**config.mk**
```make
export PLATFORM = asap7
export DESIGN_NAME = mem_ctrl_seq
export DESIGN_NICKNAME = d
export VERILOG_FILES = /design/src/rtl/mem_ctrl_seq.sv
export SDC_FILE = /design/constraint.sdc
export NUM_CORES = 1
export LEC_CHECK = 0
export ABC_CLOCK_PERIOD_IN_PS = 340
export BUFFER_PORTS_ARGS = -buffer_cell BUFx3_ASAP7_75t_R
export CAP_MARGIN = 20
export CORE_ASPECT_RATIO = 1.2
export CORE_MARGIN = 0.5
export CORE_UTILIZATION = 30
export CORNER = BC
export DETAILED_ROUTE_END_ITERATION = 12
export HOLD_SLACK_MARGIN = 10.0
export SETUP_SLACK_MARGIN = 40.0
export SLEW_MARGIN = 10
export SYNTH_ARGS = -nofsm -noshare
export SYNTH_HDL_FRONTEND = slang
export SYNTH_SLANG_ARGS = --single-unit
```
**constraint.sdc**
```tcl
# times in ps, capacitances in fF
create_clock -name clk -period 340 [get_ports clk]
set_input_delay 102 -clock clk [delete_from_list [all_inputs] [get_ports clk]]
set_output_delay 102 -clock clk [all_outputs]
set_load 2 [all_outputs]
```
**src/rtl/mem_ctrl_seq.sv**
```systemverilog
// mem_ctrl_seq: single-issue instruction sequencer driving a memory/control port.
// Optional interrupt support is compiled in with `define MEM_CTRL_SEQ_IRQ_EN.
module mem_ctrl_seq (
  input  logic        clk,
  input  logic        rst,
  input  logic [15:0] instr,
  input  logic        instr_valid,
  output logic        instr_ready,
  input  logic        irq,
  output logic [4:0]  addr,
  output logic        wr_en,
  output logic [1:0]  csrc,
  output logic [1:0]  CPC,
  output logic [7:0]  literal,
  output logic        call,
  output logic        ret,
  output logic        push,
  output logic        pop,
  output logic        eint,
  output logic        busy,
  output logic        stack_err,
  output logic [15:0] instr_count
);

  localparam int unsigned DEPTH_W   = 4;
  localparam int unsigned DEPTH_MAX = 10;
  localparam int unsigned CNT_W     = 16;

  localparam logic [2:0] OP_NOP   = 3'd0;
  localparam logic [2:0] OP_MOVL  = 3'd1;
  localparam logic [2:0] OP_CALL  = 3'd3;
  localparam logic [2:0] OP_RET   = 3'd4;
  localparam logic [2:0] OP_PUSH  = 3'd5;
  localparam logic [2:0] OP_POP   = 3'd6;
  localparam logic [2:0] OP_SKIPZ = 3'd7;

  typedef enum logic [1:0] {
    S_IDLE = 2'd0,
    S_EXEC = 2'd1,
    S_IRQ  = 2'd2
  } state_t;

  state_t             r_state;
  state_t             w_next_state;
  logic [2:0]         r_op;
  logic [4:0]         r_addr;
  logic [7:0]         r_lit;
  logic [DEPTH_W-1:0] r_depth;
  logic               r_in_call;
  logic               r_irq_pending;
  logic               r_in_isr;
  logic               r_stack_err;
  logic [CNT_W-1:0]   r_instr_count;
  logic               w_irq_pend;
  logic               w_drop;
  logic               w_handshake;

  // Interrupt request is visible in the same cycle it arrives, masked inside the ISR
`ifdef MEM_CTRL_SEQ_IRQ_EN
  assign w_irq_pend = r_irq_pending | (irq & ~r_in_isr);
`else
  logic w_unused_irq;
  assign w_irq_pend   = 1'b0;
  assign w_unused_irq = ^{irq, r_irq_pending, r_in_isr};
`endif

  // Stack-bounds violation: push when full or pop when empty is discarded
  assign w_drop = ((r_op == OP_PUSH) && (r_depth == DEPTH_W'(DEPTH_MAX))) ||
                  ((r_op == OP_POP)  && (r_depth == DEPTH_W'(0)));

  assign w_handshake = instr_valid & instr_ready;
  assign stack_err   = r_stack_err;
  assign instr_count = r_instr_count;

  // State register
  always_ff @(posedge clk) begin
    if (rst) r_state <= S_IDLE;
    else     r_state <= w_next_state;
  end

  // Next-state and port decode; reset blanks every strobe in the same cycle
  always_comb begin
    w_next_state = r_state;
    instr_ready  = 1'b0;
    busy         = 1'b0;
    addr         = 5'd0;
    wr_en        = 1'b0;
    csrc         = 2'd0;
    CPC          = 2'd0;
    literal      = 8'd0;
    call         = 1'b0;
    ret          = 1'b0;
    push         = 1'b0;
    pop          = 1'b0;
    eint         = 1'b0;
    if (!rst) begin
      case (r_state)
        S_IDLE: begin
          instr_ready = ~w_irq_pend;
          if (w_irq_pend)       w_next_state = S_IRQ;
          else if (instr_valid) w_next_state = S_EXEC;
        end
        S_EXEC: begin
          w_next_state = S_IDLE;
          busy         = 1'b1;
          addr         = r_addr;
          literal      = r_lit;
          wr_en        = ~w_drop;
          CPC          = 2'd1;
          case (r_op)
            OP_NOP:   addr = 5'h1F;
            OP_MOVL:  csrc = 2'd1;
            OP_CALL:  begin call = 1'b1; CPC = 2'd0; end
            OP_RET:   begin ret  = 1'b1; CPC = 2'd0; end
            OP_PUSH:  push = ~w_drop;
            OP_POP:   pop  = ~w_drop;
            OP_SKIPZ: CPC  = 2'd2;
            default:  ;
          endcase
        end
        S_IRQ: begin
          w_next_state = S_IDLE;
          busy         = 1'b1;
          wr_en        = 1'b1;
          addr         = 5'h1F;
`ifdef MEM_CTRL_SEQ_IRQ_EN
          eint         = 1'b1;
`endif
        end
        default: w_next_state = S_IDLE;
      endcase
    end
  end

  // Instruction latch, stack depth, link tracking, error flag and retire counter
  always_ff @(posedge clk) begin
    if (rst) begin
      r_op          <= 3'd0;
      r_addr        <= 5'd0;
      r_lit         <= 8'd0;
      r_depth       <= DEPTH_W'(0);
      r_in_call     <= 1'b0;
      r_stack_err   <= 1'b0;
      r_instr_count <= CNT_W'(0);
    end else begin
      if (w_handshake) begin
        r_op   <= instr[15:13];
        r_addr <= instr[12:8];
        r_lit  <= instr[7:0];
      end
      if (r_state == S_EXEC) begin
        if (w_drop) begin
          r_stack_err <= 1'b1;
        end else begin
          r_instr_count <= r_instr_count + CNT_W'(1);
          case (r_op)
            OP_PUSH: r_depth <= r_depth + DEPTH_W'(1);
            OP_POP:  r_depth <= r_depth - DEPTH_W'(1);
            OP_CALL: begin
              if (r_in_call) r_stack_err <= 1'b1;
              r_in_call <= 1'b1;
            end
            OP_RET:  r_in_call <= 1'b0;
            default: ;
          endcase
        end
      end
    end
  end

`ifdef MEM_CTRL_SEQ_IRQ_EN
  // Interrupt bookkeeping: latch request, enter ISR after the IRQ cycle, leave on RET
  always_ff @(posedge clk) begin
    if (rst) begin
      r_irq_pending <= 1'b0;
      r_in_isr      <= 1'b0;
    end else if (r_state == S_IRQ) begin
      r_irq_pending <= 1'b0;
      r_in_isr      <= 1'b1;
    end else begin
      if (irq & ~r_in_isr) r_irq_pending <= 1'b1;
      if ((r_state == S_EXEC) && (r_op == OP_RET)) r_in_isr <= 1'b0;
    end
  end
`else
  // Interrupt state held cleared when the feature is not built
  always_ff @(posedge clk) begin
    r_irq_pending <= 1'b0;
    r_in_isr      <= 1'b0;
  end
`endif

endmodule

```
* Word-level counts from Yosys, hierarchy flattened
Cells that the tools add are included.
Operators by class: add/sub/neg operators 3, equality and inequality tests 7, muxes and demuxes 34, bitwise operators 3, reduce and logical (&&, ||, !) cells 16
Operators with widths (number):
- $mux W1 | 24
- $add A16 B1 Y16 const B | 1
- $mux W8 | 2
- $mux W5 | 3
- $eq A3 B3 Y1 const B | 4
- $reduce_and A3 Y1 | 3
- $pmux W4 S2 | 1
- $reduce_bool A2 Y1 | 4
- $add A4 B1 Y4 const B | 1
- $eq A4 B4 Y1 const B | 1
- $logic_not A4 Y1 | 1
- $mux W2 | 2
- $pmux W2 S2 | 1
- $reduce_or A2 Y1 | 2
- $sub A4 B1 Y4 const B | 1
- $eq A3 B1 Y1 const B | 1
- $eq A3 B2 Y1 const B | 1
- $logic_not A3 Y1 | 1
- $logic_and A1 B1 Y1 | 2
- $logic_not A2 Y1 | 1
- $not A1 Y1 | 2
- $pmux W1 S2 | 1
- $reduce_and A2 Y1 | 1
- $and A1 B1 Y1 | 1
- $logic_or A1 B1 Y1 | 1
Word-level totals: register bits 39, output and inout bits 42

* Depth between registers and ports, before layout
Gate-level depths: netlist (run 1).
word-level depth 7, mapped depth 10, gate-level depth less buffers 8

* Least setup slack after synthesis (run 1)
Ideal clock, no wire load.
path type input port to output port, start input rst, end output addr[0], arrival 185.7 ps, data required time 238.0 ps, slack 52.3 ps, cell stages on the path 4, buffers on the path 2, path through OR2x2 -> BUFx2 -> BUFx2 -> AOI21x1
Between the ends: longest elaborated chain between the ends 1
Ends and longest elaborated chain:
- start: declaration | RTL line 5 | input logic rst,
- $mux W5 | RTL line 96 | if (!rst) begin
- end: declaration | RTL line 10 | output logic [4:0] addr,
Every way passes these cells.

* Final worst setup path (run 1)
start register r_depth[0], end output push
Between the ends: longest elaborated chain between the ends 7, elaborated cells on any way between the ends 9, those cells by class eq/ne: 1; mux: 3; bitwise: 1; reduce/logical: 4
Ends and longest elaborated chain:
- start: declaration | RTL line 48 | logic [DEPTH_W-1:0] r_depth;
- start signal: assignment | RTL line 157 | OP_PUSH: r_depth <= r_depth + DEPTH_W'(1);
- start signal: assignment | RTL line 158 | OP_POP: r_depth <= r_depth - DEPTH_W'(1);
- $eq A4 B4 Y1 or $logic_not A4 Y1 (tied branches) | RTL line 68, 69
- $logic_and A1 B1 Y1, on equally long branches | RTL line 68, 69
- $logic_or A1 B1 Y1 (*) | RTL line 68 | assign w_drop = ((r_op == OP_PUSH) && (r_depth == DEPTH_W'(DEPTH_MAX))) ||
- $not A1 Y1 (no line) (*)
- $mux W1 (*) | RTL line 110 | case (r_op)
- $mux W1 (*) | RTL line 97 | case (r_state)
- $mux W1 (*) | RTL line 96
- end: declaration | RTL line 17 | output logic push,
Mark *: on every way between the ends. The rest lies on a longest branch, timed or not.

==> qor.yml, run 1 <==
synth_xor_xnor_area_share: 0.00542
fin_crit_sh: 0.881
synth_cells: 250
drt-wirelength-per-cell_um: 1.48
cap_violations: 0
avgSynthCellArea_sq_um: 0.118
wl_m4_um: 57
synth_compound_area_frac: 0.221
grt.overflow.total: 0
finalPower_mw: 0.363
clkLatencyLatePin_ps: 42
wl_um: 596
critPathLaunchType: "register"
clock.fmax_mhz: 3340
setup_viol: 0
synth_top_area_frac: 0.384
cts_tree: "built"
final_cell_mix: "77 x BUFx3, 46 x INVx1, 34 x DFFHQNx1"
min_path_type: "reg2reg"
dp_hpwl_um: 428
dieArea_sq_um: 120
synth-seq-area-share: 0.384
final_common_cell: "BUFx3"
yosys_register_bits: 39
stdcell_count: 402
async_flop_share: 0
synth-adder-area-share: 0.00690
synth_simple_gate_area_frac: 0.264
netlist_top_cells_area: "DFFHQNx1 38%, OR3x1 7.7%, INVx1 6.9%"
setup_ws_ps: 40.4
h-tree-depth: 2
synth_ff_type: "DFFHQNx1"
syn_area_sq_um: 29.6
timing.setup.tns_ps: 0
port_buffers: 58
num_vias: 2324
fp.dieH_um: 11.9
powerDensity_nw_per_um2: 9220
numCtsBuffers: 5
die_w_um: 10.1
synthToLayoutAreaGrowth_pct: 33.2
m3_wirelength_um: 289
ys_warn_count: 1
grt_usage: 0.0626
path_clk_slew_ps: 17
critPathArrivalTime_ps: 198
rsz0062_at_grt: "true"
crit_type: "reg2out"
critPathRequiredTime_ps: 238
finClkSkew_ps: 2.09
worst_pin_slew_ps: 79.3
synth_top_cell_by_area: "DFFHQNx1"
via_per_inst: 5.78
first_pass_iters: 5
grt_max_degree: 34
peakVddDrop_mv: 2.04
ys_types: 31
cts-root-buf: "BUFx4"
drt-initial-drc-count: 29
drive_gt1_frac: 0.404
drt-m2-wl_um: 235
clock_path_buffers: 2
io_pins: 62
layout.nets: 342
grt_pass1_wl_um: 968
drc: 0
pre_cts_slack_ps: 30.3
critical_path.endpoint_type: "output port"
cp_max_fo: 3
finalHoldViolCount: 0
placementRows: 40
core_area_sq_um: 97.4
antenna_cells: 0
postCtsHoldBufs: 0
final_max_slew_viol_count: 0
synth_comb_area_leader: "simple AND/OR/NAND/NOR gates"
hold_slack_ps: 39.4
dp.cells: 379
status: "finished, final reports clean"
p_leak_nw: 26.9
top_layer: "M5"
cts_num_sinks: 39
ant_nets: 0
min_period_ps: 300
place.gp.congestion: 0.521
relSlewSlack: 0.752
grt_pass1_vias: 2278
initial_core_util: 0.304
==> per-layer routing <==
metal  track usage  vias to the layer above
M4          0.0290                       26
M7               0                        -
M3           0.128                      123
M5          0.0174                        0
M6               0                        0
M2           0.132                     1205
M1               -                      970
==> cells by family (layout without fill, tap and decap cells) <==
family,count (synthesis),count (layout)
AO/OA/AOI/OAI,59,59
XOR/XNOR,1,1
adder cells (fa/ha/maj),1,1
buffers and inverters,66,137
flip-flops,39,39
other,1,2
AND/OR/NAND/NOR,83,83
==> sequential cells by signal, summed over array words and instances, names as in the netlist <==
name and count:
instr_count 16, r_addr 5, r_depth 4, r_in_call 1, r_lit 8, r_op 3, r_state 1, stack_err 1
==> worst max-delay path, stage by stage (launching register included) <==
cell and delay (ps):
DFFHQNx2 45, AND2x4 18, AND5x2 31, NOR3x1 15
AND2x2 20, AND3x1 13, BUFx3 13
==> area by class of cell <==
| class | count | area [sq um] |
|---|---|---|
| repair buffers | 81 | 7.29 |
| inverters | 48 | 2.14 |
| multi-input cells | 144 | 15.2 |
| well taps | 80 | 2.33 |
| fillers | 515 | 58.0 |
| tie cells | 2 | 0.0875 |
| clock buffers | 8 | 0.889 |
| flip-flops and latches | 39 | 11.4 |
==> per-stage QoR <==
stage                     instance area, sq um   util
after detailed placement                  36.5  0.374
after global routing                      39.4  0.405
after global placement                    36.5  0.374
final                                     39.4  0.405
after floorplan                           29.6      -
after CTS                                 39.2  0.402
==> path summary, 6_finish.rpt <==
kind,from,to,slack (ps),depth (start not counted)
worst max register to register,r_op[1],instr_count[8],105,7
worst max-delay path,r_depth[0],push,40,6
worst min-delay path,instr_count[14],instr_count[14],39,1
worst min register to register,instr_count[14],instr_count[14],39,1
==> cell usage after synthesis, types with 2 or more instances <==
| library cell | n |
|---|---|
| AOI21x1 | 9 |
| BUFx3 | 2 |
| OR3x1 | 26 |
| DFFHQNx1 | 39 |
| AO31x2 | 2 |
| OR3x4 | 2 |
| OR2x2 | 3 |
| OAI21x1 | 12 |
| AND4x1 | 3 |
| AND2x2 | 5 |
| INVx1 | 47 |
| AND5x1 | 3 |
| NOR2x1 | 16 |
| AND3x1 | 11 |
| OR2x4 | 2 |
| OA211x2 | 11 |
| BUFx2 | 16 |
| OR4x2 | 3 |
| AO21x1 | 22 |
| OR4x1 | 5 |
==> repair_timing <==
action / CTS / global route
setup buffers: 13 / 2
gates resized for setup: 12 / 4
endpoints found under the setup margin: 17 / 7
pin swaps: 5 / 2
==> power breakdown <==
group / internal (mW) / leakage [nW] / switching, mW / total [mW]
Sequential: 0.181 / 6.60 / 0.00604 / 0.187
Combinational: 0.0279 / 19.6 / 0.0284 / 0.0563
Clock: 0.0625 / 0.696 / 0.0577 / 0.120
Total: 0.271 / 26.9 / 0.0921 / 0.363
Power figures use the tool's default switching activity.
==> inputs of run 2 (changes only) <==
==> constraint.sdc (replaced) <==
# times in ps, capacitances in fF
create_clock -name clk -period 340 [get_ports clk]
set_input_delay 102 -clock clk [delete_from_list [all_inputs] [get_ports clk]]
set_output_delay 102 -clock clk [all_outputs]
set_load 5 [all_outputs]
==> run 2 against run 1 <==
Net effect: clock-buffer cell count stayed put; sequential share of layout area is 0.32 points lower; clock power hardly changed; maximum frequency is 0.40% lower; register-to-register slack worse by 3 ps; combinational power is 9.1% higher; critical endpoint unchanged; largest cell class unchanged; highest routed layer unchanged.
==> qor.yml, run 2 (synthesis gave the netlist of run 1 again) <==
critPathRequiredTime_ps: 238  # about the same
cp_cell_sequence: "AND2x4 -> AND5x2 -> NOR3x1 -> AND2x2 -> AND3x1 -> BUFx3"  # unchanged
critical_path.endpoint_type: "output port"  # unchanged
num_vias: 2334  # was 2324
min_period_ps: 301  # was 300 ps
pwr-share-clk: 0.328  # was 0.331
dp_hpwl_um: 424  # was 428 um
grt.overflow.total: 0  # unchanged
antenna_cells: 0  # unchanged
p_seq_frac: 0.506  # was 0.514
initial_core_util: 0.304  # unchanged
power.internal_mw: 0.272  # was 0.271 mW
critPathLaunchType: "register"  # unchanged
crit_type: "reg2out"  # unchanged
m3_wirelength_um: 297  # was 289 um
p_leak_nw: 27.3  # was 26.9 nW
core_area_sq_um: 97.4  # unchanged
place.gp.congestion: 0.517  # was 0.521
cts_num_sinks: 39  # unchanged
dp.cells: 378  # was 379
comb_power_share: 0.166  # was 0.155
grt_pass1_vias: 2254  # was 2278
layout.nets: 345  # was 342
switching_share: 0.263  # was 0.253
final_cell_mix: "79 x BUFx3, 44 x INVx1, 35 x DFFHQNx1"  # was 77 x BUFx3, 46 x INVx1, 34 x DFFHQNx1
port_buffers: 58  # unchanged
drive_gt1_frac: 0.415  # was 0.404
final_common_cell: "BUFx3"  # unchanged
drt-m2-wl_um: 233  # was 235 um
worst_pin_slew_ps: 82.5  # was 79.3 ps
grt_max_degree: 34  # unchanged
clock.fmax_mhz: 3320  # was 3340 MHz
grt_pass1_wl_um: 986  # was 968 um
final_max_slew_viol_count: 0  # unchanged
drt-wirelength-per-cell_um: 1.50  # was 1.48 um
wl_um: 608  # was 596 um
wl_m4_um: 63  # was 57 um
ant_nets: 0  # unchanged
fin_crit_sh: 0.885  # was 0.881
rsz0062_at_grt: "true"  # unchanged
fp.dieH_um: 11.9  # unchanged
hold_slack_ps: 39.8  # was 39.4 ps
drt-initial-drc-count: 76  # was 29
clkLatencyLatePin_ps: 42  # about the same
die_w_um: 10.1  # unchanged
powerDensity_nw_per_um2: 9270  # was 9220 nW/um^2
relSlewSlack: 0.742  # was 0.752
synthToLayoutAreaGrowth_pct: 34.5  # was 33.2%
grt_usage: 0.0644  # was 0.0626
dieArea_sq_um: 120  # unchanged
peakVddDrop_mv: 2.49  # was 2.04 mV
io_pins: 62  # unchanged
min_path_type: "reg2reg"  # unchanged
cpPeakStageDelay_ps: 45  # about the same
p_sw_mw: 0.0971  # was 0.0921 mW
setup_ws_ps: 39.2  # was 40.4 ps
cp_max_fo: 3  # unchanged
status: "finished, final reports clean"  # unchanged
first_pass_iters: 2  # was 5
critPathArrivalTime_ps: 199  # was 198 ps
placementRows: 40  # unchanged
cap_violations: 0  # unchanged
fin_util: 0.409  # was 0.405
finClkSkew_ps: 2.42  # was 2.09 ps
setup_viol: 0  # unchanged
drc: 0  # unchanged
clock_path_buffers: 2  # unchanged
crit_slowest_cell: "DFFHQNx2"  # unchanged
largest_register_ffs: 16  # unchanged
via_per_inst: 5.76  # was 5.78
numCtsBuffers: 5  # unchanged
stdcell_count: 405  # was 402
h-tree-depth: 2  # unchanged
timing.setup.tns_ps: 0  # unchanged
cts-root-buf: "BUFx4"  # unchanged
finalHoldViolCount: 0  # unchanged
pre_cts_slack_ps: 29.5  # was 30.3 ps
cts_tree: "built"  # unchanged
path_clk_slew_ps: 17  # about the same
[run 2: cell count changes in the layout (fill, tap and decap cells not counted), moves of 2 or more]
cell | before | now
BUFx3 | 77 | 79
BUFx4f | 1 | 3
INVx1 | 46 | 44
INVx2 | 1 | 3
[run 2: critical path, delay by kind of cell (launching register included)]
family        cells  cell delay (ps)
simple gates      5               95
flops             1               45
buf+inv           1               16
[run 2: layer usage]
layer | global-route usage | vias to the layer above | share of wire
M5 | 0.0153 | 0 | 0.023
M1 | - | 976 | -
M6 | 0 | 0 | 0
M3 | 0.128 | 121 | 0.49
M2 | 0.140 | 1216 | 0.38
M4 | 0.0321 | 21 | 0.10
M7 | 0 | - | 0
[run 2: per-stage QoR]
| stage | total power, mW | area [sq um] |
|---|---|---|
| global placement | 0.246 | 36.4 |
| global route | 0.379 | 39.8 |
| finish | 0.369 | 39.8 |
| floorplan | 0.233 | 29.7 |
| CTS | 0.369 | 39.3 |
| detailed placement | 0.246 | 36.4 |
[run 2: cell type report]
type                       instances  area (sq um)
clock buffer                       8         0.889
fill                             514          57.6
inverter                          48          2.17
multi-input combinational        144          15.4
sequential                        39          11.4
tap                               80          2.33
tie                                2        0.0875
timing repair buffer              84          7.55
[run 2: power groups by stage]
stage / Combinational (mW) / Sequential (mW) / Clock, mW
floorplan: 0.0414 / 0.192 / 0
global placement: 0.0526 / 0.194 / 0
global route: 0.0640 / 0.187 / 0.128
CTS: 0.0599 / 0.187 / 0.122
finish: 0.0614 / 0.187 / 0.121
detailed placement: 0.0527 / 0.194 / 0
[run 2: worst paths after layout]
kind | end | depth (start not counted) | from | slack [ps]
max | push | 6 | r_depth[0] | 39
min | instr_count[14] | 1 | instr_count[14] | 40
max reg2reg | instr_count[9] | 7 | r_depth[0] | 102
min reg2reg | instr_count[14] | 1 | instr_count[14] | 40
[run 2: what timing repair did]
item / in CTS / in global routing
resized for setup: 15 / 3
setup buffers: 14 / 5
pin swaps: 6 / 6
hold buffers: 0 / 0
setup endpoints to repair: 15 / 10
==> inputs of run 3 (changes only) <==
--- a/config.mk
+++ b/config.mk
@@ -5,6 +5,7 @@
 export SDC_FILE = /design/constraint.sdc
 export NUM_CORES = 1
 export LEC_CHECK = 0
+export ABC_AREA = 1
 export ABC_CLOCK_PERIOD_IN_PS = 340
 export BUFFER_PORTS_ARGS = -buffer_cell BUFx3_ASAP7_75t_R
 export CAP_MARGIN = 20
==> run 3 against run 2 <==
Net effect: sequential power about the same; synthesized cell count increased by 4.4%; cell area increased by 4.3%; combinational power decreased by 2%; routed wire length decreased by 6.7%; worst setup slack improved by 2.9 ps; register-to-register slack improved by 21 ps; largest power group unchanged.
==> qor.yml, run 3 <==
synth_cells: 261  # was 250
critPathLaunch: "rst"  # was r_depth[0]
critPathArrivalTime_ps: 196  # was 199 ps
largest_register_ffs: 16  # unchanged
final_cell_mix: "74 x BUFx3, 34 x DFFHQNx1, 31 x NOR2x1"  # was 79 x BUFx3, 44 x INVx1, 35 x DFFHQNx1
drt-wirelength-per-cell_um: 1.36  # was 1.50 um
cap_violations: 0  # unchanged
grt_max_degree: 21  # was 34
via_per_inst: 5.47  # was 5.76
io_pins: 62  # unchanged
power.internal_mw: 0.271  # was 0.272 mW
grt_usage: 0.0573  # was 0.0644
grt.overflow.total: 0  # unchanged
port_buffers: 58  # unchanged
r2r_setup_slack_ps: 123  # was 102 ps
dieArea_sq_um: 128  # was 120 sq um
cts-root-buf: "BUFx4"  # unchanged
finalHoldViolCount: 0  # unchanged
synth-seq-area-share: 0.356  # was 0.384
pre_cts_slack_ps: 38.4  # was 29.5 ps
dp_hpwl_um: 422  # was 424 um
relSlewSlack: 0.745  # was 0.742
initial_core_util: 0.309  # was 0.304
r2r_end: "instr_count[15]"  # was instr_count[9]
antenna_cells: 0  # unchanged
final_common_cell: "BUFx3"  # unchanged
fp.dieH_um: 12.3  # was 11.9 um
cp_max_fo: 11  # was 3
postCtsHoldBufs: 0  # unchanged
comb_power_share: 0.164  # was 0.166
place.gp.congestion: 0.520  # was 0.517
switching_share: 0.264  # was 0.263
wl_um: 567  # was 608 um
avgSynthCellArea_sq_um: 0.123  # was 0.118 sq um
finClkSkew_ps: 2.55  # was 2.42 ps
ys_types: 30  # was 31
rsz0062_at_grt: "true"  # unchanged
r2r_cells: 5  # was 7
setup_viol: 0  # unchanged
status: "finished, final reports clean"  # unchanged
multiInputGateArea_sq_um: 18.0  # was 15.4 sq um
grt_pass1_wl_um: 974  # was 986 um
first_pass_iters: 2  # unchanged
async_flop_share: 0  # unchanged
p_seq_frac: 0.502  # was 0.506
critPathRequiredTime_ps: 238  # about the same
crit_end: "CPC[0]"  # was push
core_area_sq_um: 103  # was 97.4 sq um
synth_common_cells: "39 x DFFHQNx1, 31 x INVx1, 31 x NOR2x1, 28 x AND3x1, 21 x AO21x1"  # was 47 x INVx1, 39 x DFFHQNx1, 26 x OR3x1, 22 x AO21x1
fin_crit_sh: 0.876  # was 0.885
p_sw_mw: 0.0972  # was 0.0971 mW
syn_area_sq_um: 32.0  # was 29.6 sq um
drc: 0  # unchanged
cts_num_sinks: 39  # unchanged
worst_pin_slew_ps: 81.5  # was 82.5 ps
h-tree-depth: 2  # unchanged
layout.nets: 355  # was 345
timing.setup.tns_ps: 0  # unchanged
crit_type: "in2out"  # was reg2out
synth_ff_type: "DFFHQNx1"  # unchanged
pwr-share-clk: 0.334  # was 0.328
final_max_slew_viol_count: 0  # unchanged
clkLatencyLatePin_ps: 42  # about the same
setup_ws_ps: 42.1  # was 39.2 ps
synth_top_area_frac: 0.356  # was 0.384
synthToLayoutAreaGrowth_pct: 29.9  # was 34.5%
p_leak_nw: 28.0  # was 27.3 nW
ys_warn_count: 1  # unchanged
yosys_register_bits: 39  # unchanged
powerDensity_nw_per_um2: 8870  # was 9270 nW/um^2
netlist_top_cells_area: "DFFHQNx1 36%, NOR2x1 8.5%, AND3x1 7.7%"  # was DFFHQNx1 38%, OR3x1 7.7%, INVx1 6.9%
numCtsBuffers: 5  # unchanged
grt_pass1_vias: 2363  # was 2254
ant_nets: 0  # unchanged
path_clk_slew_ps: 18  # was 17 ps
r2r_start: "r_state[0]"  # was r_depth[0]
critPathLaunchType: "input pin"  # was register
critical_path.endpoint_type: "output port"  # unchanged
min_path_type: "reg2reg"  # unchanged
regArea_sq_um: 11.4  # about the same
drt-initial-drc-count: 24  # was 76
placementRows: 41  # was 40
drive_gt1_frac: 0.424  # was 0.415
synth_top_cell_by_area: "DFFHQNx1"  # unchanged
clock.fmax_mhz: 3360  # was 3320 MHz
hp-start: "instr_count[6]"  # was instr_count[14]
num_vias: 2281  # was 2334
yosysMostFrequentCell: "DFFHQNx1"  # was INVx1
clock_path_buffers: 2  # unchanged
die_w_um: 10.4  # was 10.1 um
min_period_ps: 298  # was 301 ps
peakVddDrop_mv: 2.45  # was 2.49 mV
fillerInstances: 558  # was 514
finalPower_mw: 0.368  # was 0.369 mW
cts_tree: "built"  # unchanged
## run 3: cell types whose count changed after synthesis, moves of 9 or more
cell,previous run,this run
AND2x2,5,19
NOR2x1,16,31
OA211x2,11,2
AND3x1,11,28
NAND2x1,1,18
INVx1,47,31
OR3x1,26,1
## run 3: final cells by class
type / count / share of cell area
Timing Repair Buffer: 78 / 0.169
Inverter: 35 / 0.0400
Clock buffer: 7 / 0.0207
Sequential cell: 39 / 0.276
Tap cell: 82 / 0.0576
Tie cell: 2 / 0.00211
Clock inverter: 1 / 0.00176
Multi-Input combinational cell: 173 / 0.433
## run 3: metal layers
metal / routed length [um] / vias to the layer above / global-route usage
M5: 19 / 0 / 0.0186
M3: 274 / 94 / 0.116
M1: - / 966 / -
M7: 0 / - / 0
M2: 233 / 1191 / 0.120
M6: 0 / 0 / 0
M4: 39 / 30 / 0.0251
## run 3: kinds of logic (layout without fill, tap and decap cells)
logic type | count (synthesis) | in the layout | synth area share
xor gates and xnor gates | 3 | 3 | 0.0150
DFF | 39 | 39 | 0.356
buffers and inverters | 48 | 121 | 0.0853
adders and majority gates | 1 | 1 | 0.00638
and+or+nand+nor | 118 | 118 | 0.370
other | 1 | 2 | 0.00137
AOI/OAI and AO/OA | 51 | 51 | 0.166
## run 3: worst min path at each step
| stage | endpoint | slack (ps) | cells past startpoint |
|---|---|---|---|
| final | instr_count[6] | 40 | 1 |
| after global routing | instr_count[6] | 42 | 1 |
| after CTS | instr_count[6] | 40 | 1 |
| after detailed placement | instr_count[6] | 40 | 1 |
| after global placement | instr_count[6] | 39 | 1 |
| after floorplan | instr_count[6] | 38 | 1 |
## run 3: power by group through the flow
stage	combinational [mW]	sequential, mW	clock (mW)
finish	0.0604	0.185	0.123
global route	0.0632	0.185	0.132
CTS	0.0576	0.185	0.126
detailed placement	0.0535	0.192	0
global placement	0.0535	0.192	0
floorplan	0.0432	0.190	0
## run 3: per-stage QoR
| stage | cells | cell area [sq um] | utilization | hold WS (ps) |
|---|---|---|---|---|
| CTS | 411 | 40.7 | 0.393 | 40.0 |
| detailed placement | 394 | 38.8 | 0.375 | 39.8 |
| global placement | 394 | 38.8 | 0.375 | 39.5 |
| finish | 417 | 41.5 | 0.402 | 39.5 |
| global route | 417 | 41.5 | 0.402 | 42.0 |
| floorplan | 262 | 32.0 | - | 38.0 |
## run 3: critical path, cell delays in order
cell     delay, ps
BUFx3           11
NOR2x1          11
BUFx3           23
OA211x2         32
BUFx6f          15
## run 3: timing repair
action / in CTS / in global routing
endpoints found under the hold margin: 0 / 0
resized for setup: 7 / 7
endpoints found under the setup margin: 12 / 4
pin swaps: 4 / 2
setup buffers: 9 / 6
